`config.mk`:
```
export PLATFORM = asap7
export DESIGN_NAME = rc4_decrypt_fsm_flat
export DESIGN_NICKNAME = d
export VERILOG_FILES = /design/src/rtl/rc4_decrypt_fsm_if.sv /design/src/rtl/rc4_decrypt_fsm.sv /design/src/flat_wrapper.sv
export SDC_FILE = /design/constraint.sdc
export NUM_CORES = 1
export LEC_CHECK = 0
export BUFFER_PORTS_ARGS = -buffer_cell BUFx4_ASAP7_75t_R
export CORE_ASPECT_RATIO = 2
export CORE_MARGIN = 2
export CORE_UTILIZATION = 49
export CORNER = BC
export CTS_BUF_LIST = BUFx2_ASAP7_75t_R
export DETAILED_ROUTE_END_ITERATION = 6
export GPL_ROUTABILITY_DRIVEN = 0
export PLACE_DENSITY = 0.73
export SYNTH_ARGS = -nofsm -noshare
export SYNTH_HDL_FRONTEND = slang
export SYNTH_SLANG_ARGS = --single-unit
```
`constraint.sdc`:
```
# times in ps, capacitances in fF
create_clock -name clk -period 263 [get_ports clk]
set_clock_uncertainty 20 [all_clocks]
set_input_delay 13.15 -clock clk [delete_from_list [all_inputs] [get_ports clk]]
set_output_delay 13.15 -clock clk [all_outputs]
set_load 2 [all_outputs]
```
`src/rtl/rc4_decrypt_fsm_if.sv`:
```
// Bus bundle for the RC4 decrypt stage.
// Carries the start/busy/done/key_valid handshake with the key-search
// controller, the S RAM port, the encrypted-message ROM port and the
// decrypted-message RAM write port.
//   master : the decrypt FSM (drives addresses, write strobes, status)
//   slave  : memories / controller (drive read data and start)
interface rc4_decrypt_fsm_if #(
    parameter int MSG_AW = 5
);
    logic              start;
    logic              busy;
    logic              done;
    logic              key_valid;
    logic [7:0]        s_q;
    logic [7:0]        s_addr;
    logic [7:0]        s_wdata;
    logic              s_wren;
    logic [7:0]        rom_q;
    logic [MSG_AW-1:0] rom_addr;
    logic [MSG_AW-1:0] dec_addr;
    logic [7:0]        dec_wdata;
    logic              dec_wren;

    modport master (
        input  start, s_q, rom_q,
        output busy, done, key_valid,
        output s_addr, s_wdata, s_wren, rom_addr,
        output dec_addr, dec_wdata, dec_wren
    );

    modport slave (
        output start, s_q, rom_q,
        input  busy, done, key_valid,
        input  s_addr, s_wdata, s_wren, rom_addr,
        input  dec_addr, dec_wdata, dec_wren
    );
endinterface

```
`src/rtl/rc4_decrypt_fsm.sv`:
```
// RC4 pseudo-random generation + XOR decrypt stage.
// Runs PRGA over the shuffled S RAM, XORs each keystream byte with the
// encrypted ROM byte, writes plaintext to the decrypted RAM and reports
// whether every written byte is lowercase ASCII or space.
// Ports:
//   clk   : system clock
//   reset : asynchronous, active-low reset
//   bus   : rc4_decrypt_fsm_if.master (start/busy/done/key_valid,
//           S RAM, message ROM, decrypted RAM)
// All memory reads have one WAIT state; every output is registered.
module rc4_decrypt_fsm #(
    parameter int MSG_LEN     = 32,
    parameter int MSG_AW      = 5,
    parameter bit EARLY_ABORT = 1'b1
) (
    input  logic              clk,
    input  logic              reset,
    rc4_decrypt_fsm_if.master bus
);
    localparam logic [MSG_AW-1:0] K_LAST = MSG_AW'(MSG_LEN - 1);

    typedef enum logic [3:0] {
        IDLE, INC_I, WAIT_SI, READ_SI, ADDR_SJ, WAIT_SJ, READ_SJ,
        WRITE_J, WRITE_I, ADDR_F, WAIT_F, READ_F, WRITE_DEC, NEXT, DONE
    } state_t;

    state_t            state, state_n;
    logic [7:0]        i, i_n, j, j_n, si, si_n, sj, sj_n, f, f_n, enc, enc_n;
    logic [MSG_AW-1:0] k, k_n;
    logic [7:0]        s_addr_r, s_addr_n, s_wdata_r, s_wdata_n;
    logic              s_wren_r, s_wren_n;
    logic [MSG_AW-1:0] rom_addr_r, rom_addr_n, dec_addr_r, dec_addr_n;
    logic [7:0]        dec_wdata_r, dec_wdata_n;
    logic              dec_wren_r, dec_wren_n;
    logic              busy_r, busy_n, done_r, done_n, kv_r, kv_n;

    function automatic logic is_text(input logic [7:0] b);
        return (b >= 8'h61 && b <= 8'h7A) || b == 8'h20;
    endfunction

    always_ff @(posedge clk or negedge reset) begin
        if (!reset) begin
            state       <= IDLE;
            i           <= '0;
            j           <= '0;
            k           <= '0;
            si          <= '0;
            sj          <= '0;
            f           <= '0;
            enc         <= '0;
            s_addr_r    <= '0;
            s_wdata_r   <= '0;
            s_wren_r    <= 1'b0;
            rom_addr_r  <= '0;
            dec_addr_r  <= '0;
            dec_wdata_r <= '0;
            dec_wren_r  <= 1'b0;
            busy_r      <= 1'b0;
            done_r      <= 1'b0;
            kv_r        <= 1'b0;
        end else begin
            state       <= state_n;
            i           <= i_n;
            j           <= j_n;
            k           <= k_n;
            si          <= si_n;
            sj          <= sj_n;
            f           <= f_n;
            enc         <= enc_n;
            s_addr_r    <= s_addr_n;
            s_wdata_r   <= s_wdata_n;
            s_wren_r    <= s_wren_n;
            rom_addr_r  <= rom_addr_n;
            dec_addr_r  <= dec_addr_n;
            dec_wdata_r <= dec_wdata_n;
            dec_wren_r  <= dec_wren_n;
            busy_r      <= busy_n;
            done_r      <= done_n;
            kv_r        <= kv_n;
        end
    end

    // Outputs named for a state are loaded on the edge entering that state
    // so they are visible (registered) for exactly that state's clock.
    always_comb begin
        state_n     = state;
        i_n         = i;
        j_n         = j;
        k_n         = k;
        si_n        = si;
        sj_n        = sj;
        f_n         = f;
        enc_n       = enc;
        s_addr_n    = s_addr_r;
        s_wdata_n   = s_wdata_r;
        s_wren_n    = s_wren_r;
        rom_addr_n  = rom_addr_r;
        dec_addr_n  = dec_addr_r;
        dec_wdata_n = dec_wdata_r;
        dec_wren_n  = dec_wren_r;
        busy_n      = busy_r;
        done_n      = done_r;
        kv_n        = kv_r;

        case (state)
            IDLE: begin
                if (bus.start) begin
                    i_n     = '0;
                    j_n     = '0;
                    k_n     = '0;
                    kv_n    = 1'b1;
                    busy_n  = 1'b1;
                    done_n  = 1'b0;
                    state_n = INC_I;
                end
            end
            INC_I: begin
                i_n      = i + 8'd1;
                s_addr_n = i + 8'd1;
                state_n  = WAIT_SI;
            end
            WAIT_SI: state_n = READ_SI;
            READ_SI: begin
                si_n    = bus.s_q;
                j_n     = j + bus.s_q;
                state_n = ADDR_SJ;
            end
            ADDR_SJ: begin
                s_addr_n = j;
                state_n  = WAIT_SJ;
            end
            WAIT_SJ: state_n = READ_SJ;
            READ_SJ: begin
                sj_n      = bus.s_q;
                s_addr_n  = j;
                s_wdata_n = si;
                s_wren_n  = 1'b1;
                state_n   = WRITE_J;
            end
            WRITE_J: begin
                s_addr_n  = i;
                s_wdata_n = sj;
                s_wren_n  = 1'b1;
                state_n   = WRITE_I;
            end
            WRITE_I: begin
                s_wren_n = 1'b0;
                state_n  = ADDR_F;
            end
            ADDR_F: begin
                s_addr_n   = si + sj;
                rom_addr_n = k;
                state_n    = WAIT_F;
            end
            WAIT_F: state_n = READ_F;
            READ_F: begin
                // Plaintext is formed straight from the read data so that
                // dec_wdata is already registered during WRITE_DEC.
                f_n         = bus.s_q;
                enc_n       = bus.rom_q;
                dec_addr_n  = k;
                dec_wdata_n = bus.s_q ^ bus.rom_q;
                dec_wren_n  = 1'b1;
                state_n     = WRITE_DEC;
            end
            WRITE_DEC: begin
                dec_wren_n = 1'b0;
                if (!is_text(f ^ enc)) kv_n = 1'b0;
                state_n = NEXT;
            end
            NEXT: begin
                if ((EARLY_ABORT && !kv_r) || k == K_LAST) begin
                    busy_n  = 1'b0;
                    done_n  = 1'b1;
                    state_n = DONE;
                end else begin
                    k_n     = k + MSG_AW'(1);
                    state_n = INC_I;
                end
            end
            DONE: begin
                if (!bus.start) begin
                    done_n  = 1'b0;
                    state_n = IDLE;
                end
            end
            default: state_n = IDLE;
        endcase
    end

    assign bus.s_addr    = s_addr_r;
    assign bus.s_wdata   = s_wdata_r;
    assign bus.s_wren    = s_wren_r;
    assign bus.rom_addr  = rom_addr_r;
    assign bus.dec_addr  = dec_addr_r;
    assign bus.dec_wdata = dec_wdata_r;
    assign bus.dec_wren  = dec_wren_r;
    assign bus.busy      = busy_r;
    assign bus.done      = done_r;
    assign bus.key_valid = kv_r;
endmodule

```
`src/flat_wrapper.sv`:
```
// flat-port wrapper written by rule: the top's interface ports become plain ports
module rc4_decrypt_fsm_flat 
#(
    parameter int MSG_LEN     = 32,
    parameter int MSG_AW      = 5,
    parameter bit EARLY_ABORT = 1'b1
)
  (clk, reset, bus_start, bus_s_q, bus_rom_q, bus_busy, bus_done, bus_key_valid, bus_s_addr, bus_s_wdata, bus_s_wren, bus_rom_addr, bus_dec_addr, bus_dec_wdata, bus_dec_wren);
  rc4_decrypt_fsm_if #(.MSG_AW(MSG_AW)) bus_i ();
  input  logic clk;
  input  logic reset;
  input wire logic [$bits(bus_i.start)-1:0] bus_start;
  input wire logic [$bits(bus_i.s_q)-1:0] bus_s_q;
  input wire logic [$bits(bus_i.rom_q)-1:0] bus_rom_q;
  output wire logic [$bits(bus_i.busy)-1:0] bus_busy;
  output wire logic [$bits(bus_i.done)-1:0] bus_done;
  output wire logic [$bits(bus_i.key_valid)-1:0] bus_key_valid;
  output wire logic [$bits(bus_i.s_addr)-1:0] bus_s_addr;
  output wire logic [$bits(bus_i.s_wdata)-1:0] bus_s_wdata;
  output wire logic [$bits(bus_i.s_wren)-1:0] bus_s_wren;
  output wire logic [$bits(bus_i.rom_addr)-1:0] bus_rom_addr;
  output wire logic [$bits(bus_i.dec_addr)-1:0] bus_dec_addr;
  output wire logic [$bits(bus_i.dec_wdata)-1:0] bus_dec_wdata;
  output wire logic [$bits(bus_i.dec_wren)-1:0] bus_dec_wren;
  assign bus_i.start = bus_start;
  assign bus_i.s_q = bus_s_q;
  assign bus_i.rom_q = bus_rom_q;
  assign bus_busy = bus_i.busy;
  assign bus_done = bus_i.done;
  assign bus_key_valid = bus_i.key_valid;
  assign bus_s_addr = bus_i.s_addr;
  assign bus_s_wdata = bus_i.s_wdata;
  assign bus_s_wren = bus_i.s_wren;
  assign bus_rom_addr = bus_i.rom_addr;
  assign bus_dec_addr = bus_i.dec_addr;
  assign bus_dec_wdata = bus_i.dec_wdata;
  assign bus_dec_wren = bus_i.dec_wren;
  rc4_decrypt_fsm #(.MSG_LEN(MSG_LEN), .MSG_AW(MSG_AW), .EARLY_ABORT(EARLY_ABORT)) u_core (.clk(clk), .reset(reset), .bus(bus_i));
endmodule
```
# Word level (Yosys, flattened, before mapping)
# Cells that the tools add are included.
# word_totals
output_inout_bits,39
word_cells,93
register_bits,96
# op_classes
n_mux,23
n_bitwise,2
magnitude_cmp,2
reduce_logical,23
addsub,4
eq_ne,21
# ops
cell,count
case mux 4 bit (15 select lines),1
case mux 8 bit (2 select lines),3
case mux 8 bit (4 select lines),1
"equality test 4 bit, second input constant",7
adder 8 bit,2
"equality test 4 x 3 -> 1 bit, second input constant",4
XOR 8 bit,2
nonzero test 2 bit,7
two-way mux 4 bit,3
two-way mux 5 bit,2
case mux 5 bit (2 select lines),1
AND reduction 3 bit,3
"adder 8 x 1 -> 8 bit, second input constant",1
"equality test 4 x 2 -> 1 bit, second input constant",2
"equality test 8 x 6 -> 1 bit, second input constant",1
"greater-or-equal comparator 8 x 7 -> 1 bit, second input constant",1
"<= comparator 8 x 7 -> 1 bit, second input constant",1
two-way mux 8 bit,1
"!= test 2 bit, second input constant",4
case mux 1 bit (2 select lines),4
two-way mux 1 bit,6
AND reduction 2 bit,3
"adder 5 x 1 -> 5 bit, second input constant",1
"equality test 5 bit, second input constant",1
other kinds (11),13

# Logic depth before layout (Yosys ltp)
# Gate-level depths: netlist (run 1).
# logic_depth
word_depth,6
depth_mapped,10
depth_no_buf,10

# Worst setup path before layout (run 1)
# OpenSTA, ideal clock, no wires.
# synth_path
path_kind,register to register
startpoint,register u_core.si[0]
endpoint,register u_core.s_addr_r[6] (netlist: u_core.bus.s_addr[6])
required_time_ps,227.7
arrival_time_ps,215.0
stages_incl_launch_ff,10
path_buffers,0
period_less_slack_ps,250.3
setup_slack_ps,12.7
path_cell_list,DFFASRHQNx1 NOR2x1 FAx1 MAJx2 MAJx2 MAJx2 OA21x2 XNOR2x1 OA211x2 AOI21x1
# synth_between
elab_chain_len,2
# synth_rtl
element,line_no,rtl
"start, declared",rc4_decrypt_fsm.sv:28,"logic [7:0] i, i_n, j, j_n, si, si_n, sj, sj_n, f, f_n, enc, enc_n;"
"start signal, assigned",rc4_decrypt_fsm.sv:66,si <= si_n;
adder 8 bit,rc4_decrypt_fsm.sv:151,s_addr_n = si + sj;
case mux 8 bit (4 select lines),rc4_decrypt_fsm.sv:105,case (state)
"end signal, assigned",rc4_decrypt_fsm.sv:70,s_addr_r <= s_addr_n;
"end, declared",rc4_decrypt_fsm.sv:30,"logic [7:0] s_addr_r, s_addr_n, s_wdata_r, s_wdata_n;"
# Every way passes these cells.
# A chain may end at the register's enable or synchronous reset.

# Worst setup path after layout (run 1)
# layout_path
startpoint,register u_core.si[1]
endpoint,register u_core.s_addr_r[6] (netlist: u_core.bus.s_addr[6])
# The elaborated chain is that of the path after synthesis.

==> summary by stage, run 1 <==
Layout
The filler-free cell count of the finished design is 924. The synthesis-to-layout area growth is 24.8%. The fill cell total of the finished layout is 855.

In the final layout, flip-flops and latches occupy 36.4 µm². For this run, the share of the core covered by cells in the final layout is 63.2%. The multi-input logic area is 39.6 µm².

The post-route netlist has 40.3% of its cells at a drive strength greater than 1. The number of nets in the layout is 808. The number of antenna diodes in the final layout is 0.

The area of all placed cells without fillers is 102 µm².

Placed design
The number of buffers inserted by port buffering is 57. The worst setup slack before clock tree synthesis is 6.86 ps. The area after detailed placement is 95.0 µm². Including well taps, the total number of placed cells is 833. Detailed placement ended at an HPWL of 1330 µm.

Global route
The first-pass GRT wire length is 2840 µm. Global routing used 7.45% of the available tracks. The via count of the first global-routing pass was 5597. Summed over all layers, the global routing overflow is 0. The largest net degree at the start of global routing is 68.

Floorplan
The initial utilization of the core area, before any placement, comes to 50.6%. The core box area is 161 µm². The area enclosed by the die boundary is 291 µm². The top-level I/O count is 58. The die is 13.1 µm wide. The site row count is 66. The die is 22.2 µm tall.

Worst hold path
In this run the most critical hold path is launched from bus_s_q[7]. The hold-critical path endpoint is u_core.f[7]$_DFFE_PN0P_. In this run the worst hold path is classified as input pin to flop. Counting instances, the worst hold path has a depth of 5.

Worst setup path
The startpoint class of the critical path is a flop. The endpoint identified for the worst register-to-register timing path is u_core.bus.s_addr[6]$_DFFE_PN0P_. The required time of the worst setup path is 281 ps.

The arrival time of the worst setup path is 276 ps. The kind of capture point of the worst setup path is a flop. The setup check on the worst reg-to-reg path leaves a slack of 5 ps. By instance count, the cell type seen most on the critical path is MAJx2_ASAP7_75t_R. The top fanout value on the critical path is 3.

The worst register-to-register path begins at u_core.si[1]$_DFFE_PN0P_. The critical path goes through INVx1 > FAx1 > MAJx2 > MAJx2 > MAJx2 > OA21x2 > XNOR2x1 > OA211x2 > AOI21x1. The worst-path cell with the longest stage delay is DFFASRHQNx1_ASAP7_75t_R. The critical path is of the flop to flop type.

Measured in cells, the most critical reg-to-reg path has a length of 9. For this run, the slowest stage of the critical path takes 51 ps.

Synth
After synthesis, the netlist uses 40 different library cells. By count the netlist is led by DFFASRHQNx1_ASAP7_75t_R, INVx1_ASAP7_75t_R, AO21x1_ASAP7_75t_R. The area share of the largest cell type after synthesis is 44.7%.

In the synthesized netlist the async set-or-reset flop fraction comes to 100%. The synthesized netlist cell count is 555. The leading register cell type out of synthesis is DFFASRHQNx1_ASAP7_75t_R. The library cell with the highest instance count after synthesis is DFFASRHQNx1_ASAP7_75t_R.

The sequential fraction of the synthesis area is 44.7%. Averaged over all synthesized cells, the footprint is 0.147 µm². By area the synthesized netlist is led by DFFASRHQNx1_ASAP7_75t_R, XNOR2x2_ASAP7_75t_R, AO21x1_ASAP7_75t_R.

In this run, synthesis produced a sequential element count of 96. The largest total area in the synthesized netlist belongs to DFFASRHQNx1_ASAP7_75t_R. The mapped netlist covers 81.4 µm². The synthesis warning total is 1.

Drt
The number of violations reported at the end of detailed-routing iteration 0 is 159. The number of nets with antenna violations after routing is 0. The routed layout has 5872 vias. In the routed design, unresolved DRC markers number 0.

The ratio of routed vias to standard cells is 6.35. The total routed wirelength is 1760 µm. The number of optimization iterations in the first detailed-route pass is 4. The mean routed wirelength per cell is 1.91 µm.

STA
Setup violations remaining at the end of the flow were counted as 0. The final cycle utilization of the critical path is 98.1%. The hold violation count in the final report is 0. Summed over all failing endpoints, the final setup total negative slack is 0 ps. Derived from the worst setup path, the maximum achievable clock frequency is 3870 MHz. The minimum clock period is 258 ps. The worst pin sits at a relative slew slack of 16.9%. The worst path meets setup with 4.91 ps of slack. The max-slew violation count is 0. Setup repair after global routing left no endpoint under its margin. The slew at the pin closest to its max-slew limit is 266 ps.

Clocking
The number of buffers created by CTS is 9. The clock latency at the later pin of the worst-skew pair is 52 ps. The clock tree from TritonCTS is built. Once the clock tree was built, the resizer swapped 0 gates to a different size. The clock transition time at the flip-flop clock pins of the worst setup and hold paths is 33 ps. The H-tree depth is 3. The buffer cell driving the clock tree root is BUFx2_ASAP7_75t_R. No sink is reached through more buffers than the 2 on the longest clock path. The clock net in this run drives a total of 96 sinks.

Power and ir drop
For this design the static power due to leakage is 52.1 nW. The worst-case IR drop observed on VDD is 7.75 mV. The power density normalized to cell area is 34200 mW/mm².

Outcome
The run finished with clean final reports.

Job
The count of max-cap constraint violations is 0.
-- where the power goes --
| part | internal, W | total (W) | switching [W] |
|---|---|---|---|
| Combinational | 0.00117 | 0.00210 | 0.000928 |
| Sequential | 0.000893 | 0.00112 | 0.000229 |
| Clock | 0.0000670 | 0.000249 | 0.000182 |
| Total | 0.00213 | 0.00347 | 0.00134 |
-- through the flow --
stage	hold slack (ps)	power, W
global route	1.50	0.00359
floorplan	-23.8	0.00274
detailed placement	14.8	0.00315
global placement	14.5	0.00312
CTS	0.148	0.00346
finish	2.49	0.00347
-- routing by layer --
layer	up-vias	global-route usage [%]	wire length, µm
M4	62	1.87	133
M1	2216	-	-
M5	0	2.99	82
M2	3255	13.6	550
M7	-	0	0
M3	339	17.4	995
M6	0	0	0
-- final cells by class --
cell class	instances	area share, %
clock buffer	12	0.861
clock inverter	4	0.258
inverter	65	2.83
multi-input combinational	362	39.0
sequential	96	35.8
tap	132	3.79
tie	96	4.13
timing repair buffer	157	13.3
-- worst max-delay path by stage --
stage                             start                                to  slack, ps  cells past startpoint
2_1_floorplan  u_core.si[0]$_DFFE_PN0P_  u_core.bus.s_addr[6]$_DFFE_PN0P_         13                      9
3_3_place_gp   u_core.si[1]$_DFFE_PN0P_  u_core.bus.s_addr[6]$_DFFE_PN0P_         13                      9
3_5_place_dp   u_core.si[1]$_DFFE_PN0P_  u_core.bus.s_addr[6]$_DFFE_PN0P_          7                      9
4_1_cts        u_core.si[1]$_DFFE_PN0P_  u_core.bus.s_addr[6]$_DFFE_PN0P_          1                      9
5_1_grt        u_core.si[1]$_DFFE_PN0P_  u_core.bus.s_addr[6]$_DFFE_PN0P_          1                      9
6_report       u_core.si[1]$_DFFE_PN0P_  u_core.bus.s_addr[6]$_DFFE_PN0P_          5                      9
-- cell families (layout without fill, tap and decap cells) --
group	after synthesis	in the layout	synth area share [%]
AOI/OAI and AO/OA	166	166	22.5
xor gates and xnor gates	44	44	8.71
adders and majority gates	12	12	2.11
buffers and inverters	96	238	6.61
DFF	96	96	44.7
other	1	96	0.0537
and+or+nand+nor	140	140	15.3
-- cells in the final DEF (no fill, tap or decap), types with 2 or more instances in the layout --
| cell | Yosys | final |
|---|---|---|
| AND3x1_ASAP7_75t_R | 13 | 13 |
| OR2x2_ASAP7_75t_R | 9 | 9 |
| AO21x2_ASAP7_75t_R | 2 | 2 |
| INVx2_ASAP7_75t_R | 2 | 5 |
| MAJx2_ASAP7_75t_R | 10 | 10 |
| TIEHIx1_ASAP7_75t_R | 1 | 96 |
| DFFASRHQNx1_ASAP7_75t_R | 96 | 96 |
| AO21x1_ASAP7_75t_R | 50 | 50 |
| BUFx2_ASAP7_75t_R | 22 | 85 |
| OR3x1_ASAP7_75t_R | 14 | 14 |
| AO221x1_ASAP7_75t_R | 10 | 10 |
| INVx1_ASAP7_75t_R | 63 | 63 |
| OR3x2_ASAP7_75t_R | 3 | 3 |
| AOI21x1_ASAP7_75t_R | 10 | 10 |
| OAI22x1_ASAP7_75t_R | 2 | 2 |
| NAND2x1_ASAP7_75t_R | 43 | 43 |
| OA211x2_ASAP7_75t_R | 14 | 14 |
| XOR2x2_ASAP7_75t_R | 10 | 10 |
| AOI22x1_ASAP7_75t_R | 4 | 4 |
| BUFx3_ASAP7_75t_R | 7 | 26 |
| OA222x2_ASAP7_75t_R | 4 | 4 |
| FAx1_ASAP7_75t_R | 2 | 2 |
| OAI21x1_ASAP7_75t_R | 24 | 24 |
| XNOR2x2_ASAP7_75t_R | 32 | 32 |
| AO22x1_ASAP7_75t_R | 4 | 4 |
| BUFx4_ASAP7_75t_R | 0 | 57 |
| AND2x2_ASAP7_75t_R | 16 | 16 |
| OA21x2_ASAP7_75t_R | 38 | 38 |
| OR4x1_ASAP7_75t_R | 2 | 2 |
| NOR2x1_ASAP7_75t_R | 35 | 35 |
-- worst max-delay path, delay by kind of cell, from the launching register on --
kind / cells / cell delay, ps
adder cells (fa/ha/maj): 4 / 89
flip-flops: 1 / 51
AO/OA/AOI/OAI: 3 / 51
buffers and inverters: 1 / 18
XOR/XNOR: 1 / 14
-- timing repair --
action / CTS / global route
hold buffers: 71 / 2
setup buffers: 0 / 2
setup endpoints to repair: 0 / 1
hold endpoints to repair: 138 / 10
No activity file was read; power rests on OpenSTA's default activity.
==> run 2, diff against run 1 <==
--- a/config.mk
+++ b/config.mk
@@ -5,15 +5,14 @@
 export SDC_FILE = /design/constraint.sdc
 export NUM_CORES = 1
 export LEC_CHECK = 0
-export BUFFER_PORTS_ARGS = -buffer_cell BUFx4_ASAP7_75t_R
 export CORE_ASPECT_RATIO = 2
-export CORE_MARGIN = 2
 export CORE_UTILIZATION = 49
 export CORNER = BC
 export CTS_BUF_LIST = BUFx2_ASAP7_75t_R
 export DETAILED_ROUTE_END_ITERATION = 6
+export DONT_BUFFER_PORTS = 1
 export GPL_ROUTABILITY_DRIVEN = 0
-export PLACE_DENSITY = 0.73
+export PLACE_DENSITY = 0.69
 export SYNTH_ARGS = -nofsm -noshare
 export SYNTH_HDL_FRONTEND = slang
 export SYNTH_SLANG_ARGS = --single-unit
==> run 2 against run 1 <==
  * Sequential share of layout area grew 0.81 points
  * Fmax shrank 0.44%
  * Final cell count shrank 1.1%
  * Global-route usage grew 2.2 points
  * Non-clock buffer count shrank 12
  * Total power shrank 4.4%
  * Combinational power shrank 8%
==> summary by stage, run 2 (synthesized netlist as in run 1, its figures left out) <==
Layout
The number of diodes was 0 (unchanged). The most frequent standard cell in the layout excluding fill and tap cells is BUFx2_ASAP7_75t_R. The number of nets in the layout is 796 (-1.5%).

The synthesis-to-layout area growth is 22.1%. The library cells used most frequently in the layout, excluding fill and tap cells, are BUFx2_ASAP7_75t_R, DFFASRHQNx1_ASAP7_75t_R, TIEHIx1_ASAP7_75t_R. The ratio of cells with drive above 1 in the final layout was 39.5% (-0.79 points). The share of the core filled with cells was 60.5% (-2.7 points). The fill cell total of the finished layout is 842 (-1.5%).

STA
The slew at the pin closest to its max-slew limit is 291 ps (+25.1 ps). The number of failing setup endpoints in the final timing report is 0 (unchanged). The worst relative slew slack came to 9.00% (-7.9 points). The max-slew violation count came to 0 (unchanged).

The final setup TNS is 0 ps (unchanged). Setup repair after global routing left no endpoint under its margin. The top achievable clock speed is 3860 MHz (-0.44%). The minimum clock period is 259 ps (+1.15 ps).

The hold violation count in the final report was 0 (unchanged). The final cycle utilization of the critical path is 98.6% (+0.44 points). The worst hold slack is 3.86 ps (+1.37 ps).

Worst setup path
The top fanout value on the critical path is 4 (+1). The largest stage delay on the critical path is 56 ps (+5 ps). The worst register-to-register path ends at u_core.bus.s_addr[6]$_DFFE_PN0P_. The critical path goes through INVx2 > FAx1 > MAJx2 > MAJx2 > MAJx2 > OA21x2 > XNOR2x1 > OA211x2 > AOI21x1. The arrival time of the worst setup path is 276 ps (about the same). The worst-path cell with the longest stage delay is DFFASRHQNx1_ASAP7_75t_R. The number of cells traversed by the worst register-to-register path is 9 (unchanged).

The required time of the worst setup path came to 279 ps (about the same). The critical path is of the flop to flop type. The kind of capture point of the worst setup path is a flop. The slack of the worst reg-to-reg path came to 4 ps (about the same). In this design, the critical path's most frequently occurring cell is MAJx2_ASAP7_75t_R. STA classifies the critical path startpoint as a flop. The worst register-to-register path begins at u_core.sj[1]$_DFFE_PN0P_.

Global route
The remaining global-route overflow was 0 (unchanged). The first-pass GRT wire length came to 2750 µm (-2.9%). The via count of the first global-routing pass is 5633 (+0.64%). The largest net degree at the start of global routing is 97 (+43%). The all-layer global routing usage was 9.63% (+2.2 points).

Floorplan
The height of the chip was 20.2 µm (-9.0%). The effective utilization at floorplan is 49.6% (-1.1 points). The die span in x came to 11.1 µm (-15%). The core box area is 164 µm² (+2.1%). The area enclosed by the die boundary is 225 µm² (-23%). The site row count is 67 (+1.5%). The top-level I/O count came to 58 (unchanged).

Clocking
The clock transition time at the flip-flop clock pins of the worst setup and hold paths was 35 ps (+2 ps). The number of buffers created by CTS is 9 (unchanged). TritonCTS built the clock tree. The number of sinks handled by clock tree synthesis is 96 (unchanged).

The buffer cell driving the clock tree root is BUFx2_ASAP7_75t_R. The maximum buffer depth of the clock tree was 2 (unchanged). The clock latency at the later pin of the worst-skew pair is 52 ps (about the same). The H-tree depth was 3 (unchanged).

Drt
The number of optimization iterations in the first detailed-route pass is 4 (unchanged). The mean routed wirelength per cell is 1.89 µm (-0.80%). The number of nets with antenna violations after routing is 0 (unchanged). The total number of vias is 5851 (-0.36%). The remaining routing DRC violations is 0 (unchanged). The number of violations reported at the end of detailed-routing iteration 0 is 151 (-5.0%). The ratio of routed vias to standard cells is 6.40 (+0.73%).

The total routed wirelength is 1730 µm (-1.9%).

Power and ir drop
The post-route total power was 0.00332 W (-4.4%). The static leakage power is 49.9 nW (-4.2%). The largest vdd supply drop is 8.01 mV (+3.3%). The power density normalized to cell area is 33400 mW/mm² (-2.2%).

Worst hold path
The cell count of the worst hold path is 5 (unchanged). The path class of the tightest hold or removal check is input pin to flop. The worst hold path terminates at u_core.sj[6]$_DFFE_PN0P_. The startpoint identified for the worst hold timing path is bus_s_q[6].

Placed design
The number of buffers inserted by port buffering was 0 (-100%). The post-detailed-placement half-perimeter wirelength is 1190 µm (-10%).

Job
The count of max-cap constraint violations is 0 (unchanged).

Outcome
The run finished with clean final reports.
run 2: worst max-delay path by stage:
| stage | end | start | cells past startpoint |
|---|---|---|---|
| 3_5_place_dp | u_core.bus.s_addr[6]$_DFFE_PN0P_ | u_core.si[1]$_DFFE_PN0P_ | 9 |
| 3_3_place_gp | u_core.bus.s_addr[6]$_DFFE_PN0P_ | u_core.si[1]$_DFFE_PN0P_ | 9 |
| 2_1_floorplan | u_core.bus.s_addr[6]$_DFFE_PN0P_ | u_core.si[0]$_DFFE_PN0P_ | 9 |
| 5_1_grt | u_core.bus.s_addr[6]$_DFFE_PN0P_ | u_core.sj[1]$_DFFE_PN0P_ | 9 |
| 4_1_cts | u_core.bus.s_addr[6]$_DFFE_PN0P_ | u_core.sj[1]$_DFFE_PN0P_ | 9 |
| 6_report | u_core.bus.s_addr[6]$_DFFE_PN0P_ | u_core.sj[1]$_DFFE_PN0P_ | 9 |
run 2: power breakdown:
| group | leakage, nW | switching (W) | total (W) | internal (W) |
|---|---|---|---|---|
| clock | 0.739 | 0.000186 | 0.000253 | 0.0000666 |
| combinational | 38.3 | 0.000904 | 0.00194 | 0.00104 |
| sequential | 10.9 | 0.000231 | 0.00112 | 0.000894 |
| total | 49.9 | 0.00132 | 0.00332 | 0.00200 |
run 2: cell type report:
type / count / area, µm² / share of cell area [%]
Timing Repair Buffer: 145 / 11.2 / 11.3
Tap cell: 134 / 3.91 / 3.93
Tie cell: 96 / 4.20 / 4.23
Inverter: 65 / 2.89 / 2.91
Multi-Input combinational cell: 362 / 39.6 / 39.8
Clock buffer: 11 / 0.802 / 0.807
Clock inverter: 5 / 0.379 / 0.382
Sequential cell: 96 / 36.4 / 36.6
run 2: metrics by stage:
stage                     setup WS, ps  cell area (µm²)  std cells
after floorplan                   12.7             85.5        650
after global placement            12.8             88.9        775
after detailed placement          7.90             88.9        775
after CTS                         2.76             98.9        909
after global routing             0.896             99.3        914
final                             3.76             99.3        914
run 2: critical path, delay by kind of cell, from the launching register on:
kind | cells | cell delay, ps
XOR/XNOR | 1 | 14
AO/OA/AOI/OAI | 3 | 50
buffers and inverters | 1 | 14
adder cells (fa/ha/maj) | 4 | 89
flip-flops | 1 | 56
run 2: layer usage:
metal / vias up / routed length (µm) / global-route usage (%)
M3: 273 / 1040 / 23.6
M7: - / 0 / 0
M2: 3340 / 529 / 16.9
M5: 0 / 59 / 3.13
M1: 2191 / - / -
M6: 0 / 0 / 0
M4: 47 / 104 / 2.24
run 2: what timing repair did:
action                                  CTS  global route
endpoints found under the setup margin    1             2
setup buffers                             1             2
hold buffers                            117             3
endpoints found under the hold margin   161            12
pin swaps                                 0             2
gates cloned                              0             0
==> run 3, diff against run 2 <==
--- a/config.mk
+++ b/config.mk
@@ -12,6 +12,7 @@
 export DETAILED_ROUTE_END_ITERATION = 6
 export DONT_BUFFER_PORTS = 1
 export GPL_ROUTABILITY_DRIVEN = 0
+export MAX_ROUTING_LAYER = M5
 export PLACE_DENSITY = 0.69
 export SYNTH_ARGS = -nofsm -noshare
 export SYNTH_HDL_FRONTEND = slang
==> run 3 against run 2 <==
  * Critical endpoint unchanged
  * Combinational power hardly changed
  * Final area is 0.26% lower
  * Clock power hardly changed
==> summary by stage, run 3 (synthesized netlist as in run 1, its figures left out) <==
Outcome
The flow ran to the end, and the final reports show no timing, DRC or antenna violations.

Power and ir drop
The relative contribution of the clock network to total power was 7.5% (about the same). The cell-internal power is 0.00199 W (-0.34%). The largest vdd supply drop is 7.51 mV (-6.2%).

The post-route total power came to 0.00332 W (-0.15%). The net switching fraction of the power is 39.9% (+0.11 points). The power dissipated by switching net loads is 0.00132 W (+0.13%). The static leakage power is 49.7 nW (-0.36%). The part of the total power dissipated in sequential elements was 34.0% (about the same). The power density normalized to cell area is 33500 mW/mm² (+0.11%). The combinational share of power is 58.5% (about the same).

Worst setup path
The critical path is of the flop to flop type. The largest stage delay on the critical path came to 55 ps (about the same). The worst-path cell with the longest stage delay is DFFASRHQNx1_ASAP7_75t_R.

The cell repeated most along the worst path is MAJx2_ASAP7_75t_R. STA classifies the critical path endpoint as a flop. The required time of the worst setup path is 279 ps (about the same). The arrival time of the worst setup path came to 273 ps (-2 ps).

The top fanout value on the critical path was 3 (-1). The number of buffer and inverter stages on the critical path came to 1 (unchanged). The startpoint class of the critical path is a flop. In this design, the largest share of critical-path delay is due to adder cells.

Walking the worst path, the cells encountered are INVx2 > FAx1 > MAJx2 > MAJx2 > MAJx2 > OA21x2 > XNOR2x1 > OA211x2 > AOI21x1.

STA
The final setup TNS came to 0 ps (unchanged). The worst hold slack is 0.815 ps (-3.04 ps). The top achievable clock speed came to 3890 MHz (+0.86%). The number of failing setup endpoints in the final timing report is 0 (unchanged). The final cycle utilization of the critical path came to 97.7% (-0.84 points). Setup repair after global routing left no endpoint under its margin. The minimum clock period is 257 ps (-2.20 ps). The slew at the pin closest to its max-slew limit is 267 ps (-24.0 ps). The hold violation count in the final report is 0 (unchanged). The max-slew violation count was 0 (unchanged). The worst relative slew slack is 16.5% (+7.5 points).

Layout
The number of nets in the layout is 793 (-0.38%). The share of the core filled with cells was 60.4% (-0.16 points). The ratio of cells with drive above 1 in the final layout came to 39.4% (-0.054 points).

The fill cell total of the finished layout is 860 (+2.1%). The number of diodes is 0 (unchanged). From synthesis to final layout, the design area changed by 21.7%.

The library cells used most frequently in the layout, excluding fill and tap cells, are BUFx2_ASAP7_75t_R, DFFASRHQNx1_ASAP7_75t_R, TIEHIx1_ASAP7_75t_R. The most frequent standard cell in the layout excluding fill and tap cells is BUFx2_ASAP7_75t_R.

Drt
The M4 wirelength from detailed routing is 101 µm (-2.9%). The total number of vias was 5752 (-1.7%). The remaining routing DRC violations is 0 (unchanged). The number of violations reported at the end of detailed-routing iteration 0 came to 109 (-28%). The sum of M3 wire segment lengths after detailed routing was 1030 µm (about the same).

The ratio of routed vias to standard cells was 6.32 (-1.3%). The wire length on M2 is 534 µm (+0.95%). The mean routed wirelength per cell is 1.91 µm (+0.85%). The total routed wirelength is 1740 µm (+0.40%).

The number of nets with antenna violations after routing is 0 (unchanged). The number of optimization iterations in the first detailed-route pass is 4 (unchanged).

Floorplan
The effective utilization at floorplan is 49.6% (unchanged). The area enclosed by the die boundary is 225 µm² (unchanged). The height of the chip is 20.2 µm (unchanged). The top-level I/O count was 58 (unchanged). The site row count was 67 (unchanged).

The core box area is 164 µm² (unchanged). The die span in x is 11.1 µm (unchanged).

Clocking
The buffer cell driving the clock tree root is BUFx2_ASAP7_75t_R. The number of buffers created by CTS is 9 (unchanged). TritonCTS built the clock tree. The clock latency at the later pin of the worst-skew pair is 52 ps (about the same). The maximum buffer depth of the clock tree came to 2 (unchanged). The number of sinks handled by clock tree synthesis is 96 (unchanged). The clock transition time at the flip-flop clock pins of the worst setup and hold paths is 35 ps (about the same). The H-tree depth is 3 (unchanged).

Worst hold path
The class of the tightest hold or removal check is input pin to asynchronous set/reset pin.

Global route
The largest net degree at the start of global routing is 97 (unchanged). The remaining global-route overflow is 0 (unchanged). The first-pass GRT wire length was 2740 µm (-0.44%). The via count of the first global-routing pass is 5599 (-0.60%). The all-layer global routing usage came to 12.5% (+2.9 points).

Placed design
The number of buffers inserted by port buffering came to 0 (unchanged). The post-detailed-placement half-perimeter wirelength is 1190 µm (-0.47%).

Job
The count of max-cap constraint violations is 0 (unchanged).
run 3: cell count changes in the layout (fill, tap and decap cells not counted), sizes merged:
| cell | change |
|---|---|
| BUF | -4 |
run 3: path summary, 6_finish.rpt:
path | end | depth (start not counted) | slack, ps | from
setup / recovery | u_core.bus.s_addr[6]$_DFFE_PN0P_ | 9 | 6 | u_core.si[1]$_DFFE_PN0P_
hold / removal | u_core.i[1]$_DFFE_PN0P_ | 6 | 0.8 | reset
setup reg to reg | u_core.bus.s_addr[6]$_DFFE_PN0P_ | 9 | 6 | u_core.si[1]$_DFFE_PN0P_
hold reg to reg | u_core.bus.s_addr[7]$_DFFE_PN0P_ | 1 | 18 | u_core.bus.s_addr[7]$_DFFE_PN0P_
max in group asynchronous | u_core.state[3]$_DFFE_PN0P_ | 6 | 131 | reset
min in group clk | u_core.enc[0]$_DFFE_PN0P_ | 6 | 2 | bus_rom_q[0]
run 3: cell type report:
type                            instances  area [µm²]  area share [%]
Sequential cell                        96        36.4            36.7
Timing Repair Buffer                  142        11.0            11.1
Multi-Input combinational cell        362        39.6            39.9
Inverter                               65        2.92            2.94
Clock buffer                           10       0.729           0.736
Tie cell                               96        4.20            4.24
Tap cell                              134        3.91            3.94
Clock inverter                          5       0.394           0.397
run 3: repair_timing:
action,in CTS,in global routing
endpoints found under the hold margin,161,25
setup endpoints to repair,0,2
setup buffers,0,2
hold buffers,115,3
run 3: metal layers:
layer	track usage [%]	vias to the layer above	share of wire [%]
M1	-	2183	-
M5	3.31	0	3.8
M4	1.62	53	5.8
M6	-	0	0
M7	-	-	0
M2	17.6	3233	31
M3	23.2	283	60
run 3: power groups by stage:
stage	combinational (W)	clock (W)	sequential [W]
floorplan	0.00163	0	0.00111
global placement	0.00177	0	0.00113
detailed placement	0.00178	0	0.00114
CTS	0.00192	0.000253	0.00112
global route	0.00201	0.000268	0.00114
finish	0.00194	0.000250	0.00113
run 3: stage by stage:
step                      setup slack, ps  instances  cell area, µm²
after floorplan                      12.7        650            85.5
after global placement               12.7        775            88.9
after detailed placement             8.93        775            88.9
after CTS                           0.499        905            98.6
after global routing                 1.40        910            99.1
final                                5.96        910            99.1
run 3: tightest hold or removal path: stages:
cell and delay [ps]:
BUFx2_ASAP7_75t_R 10, BUFx2_ASAP7_75t_R 11, BUFx2_ASAP7_75t_R 11, BUFx2_ASAP7_75t_R 12, BUFx8_ASAP7_75t_R 15, BUFx8_ASAP7_75t_R 24
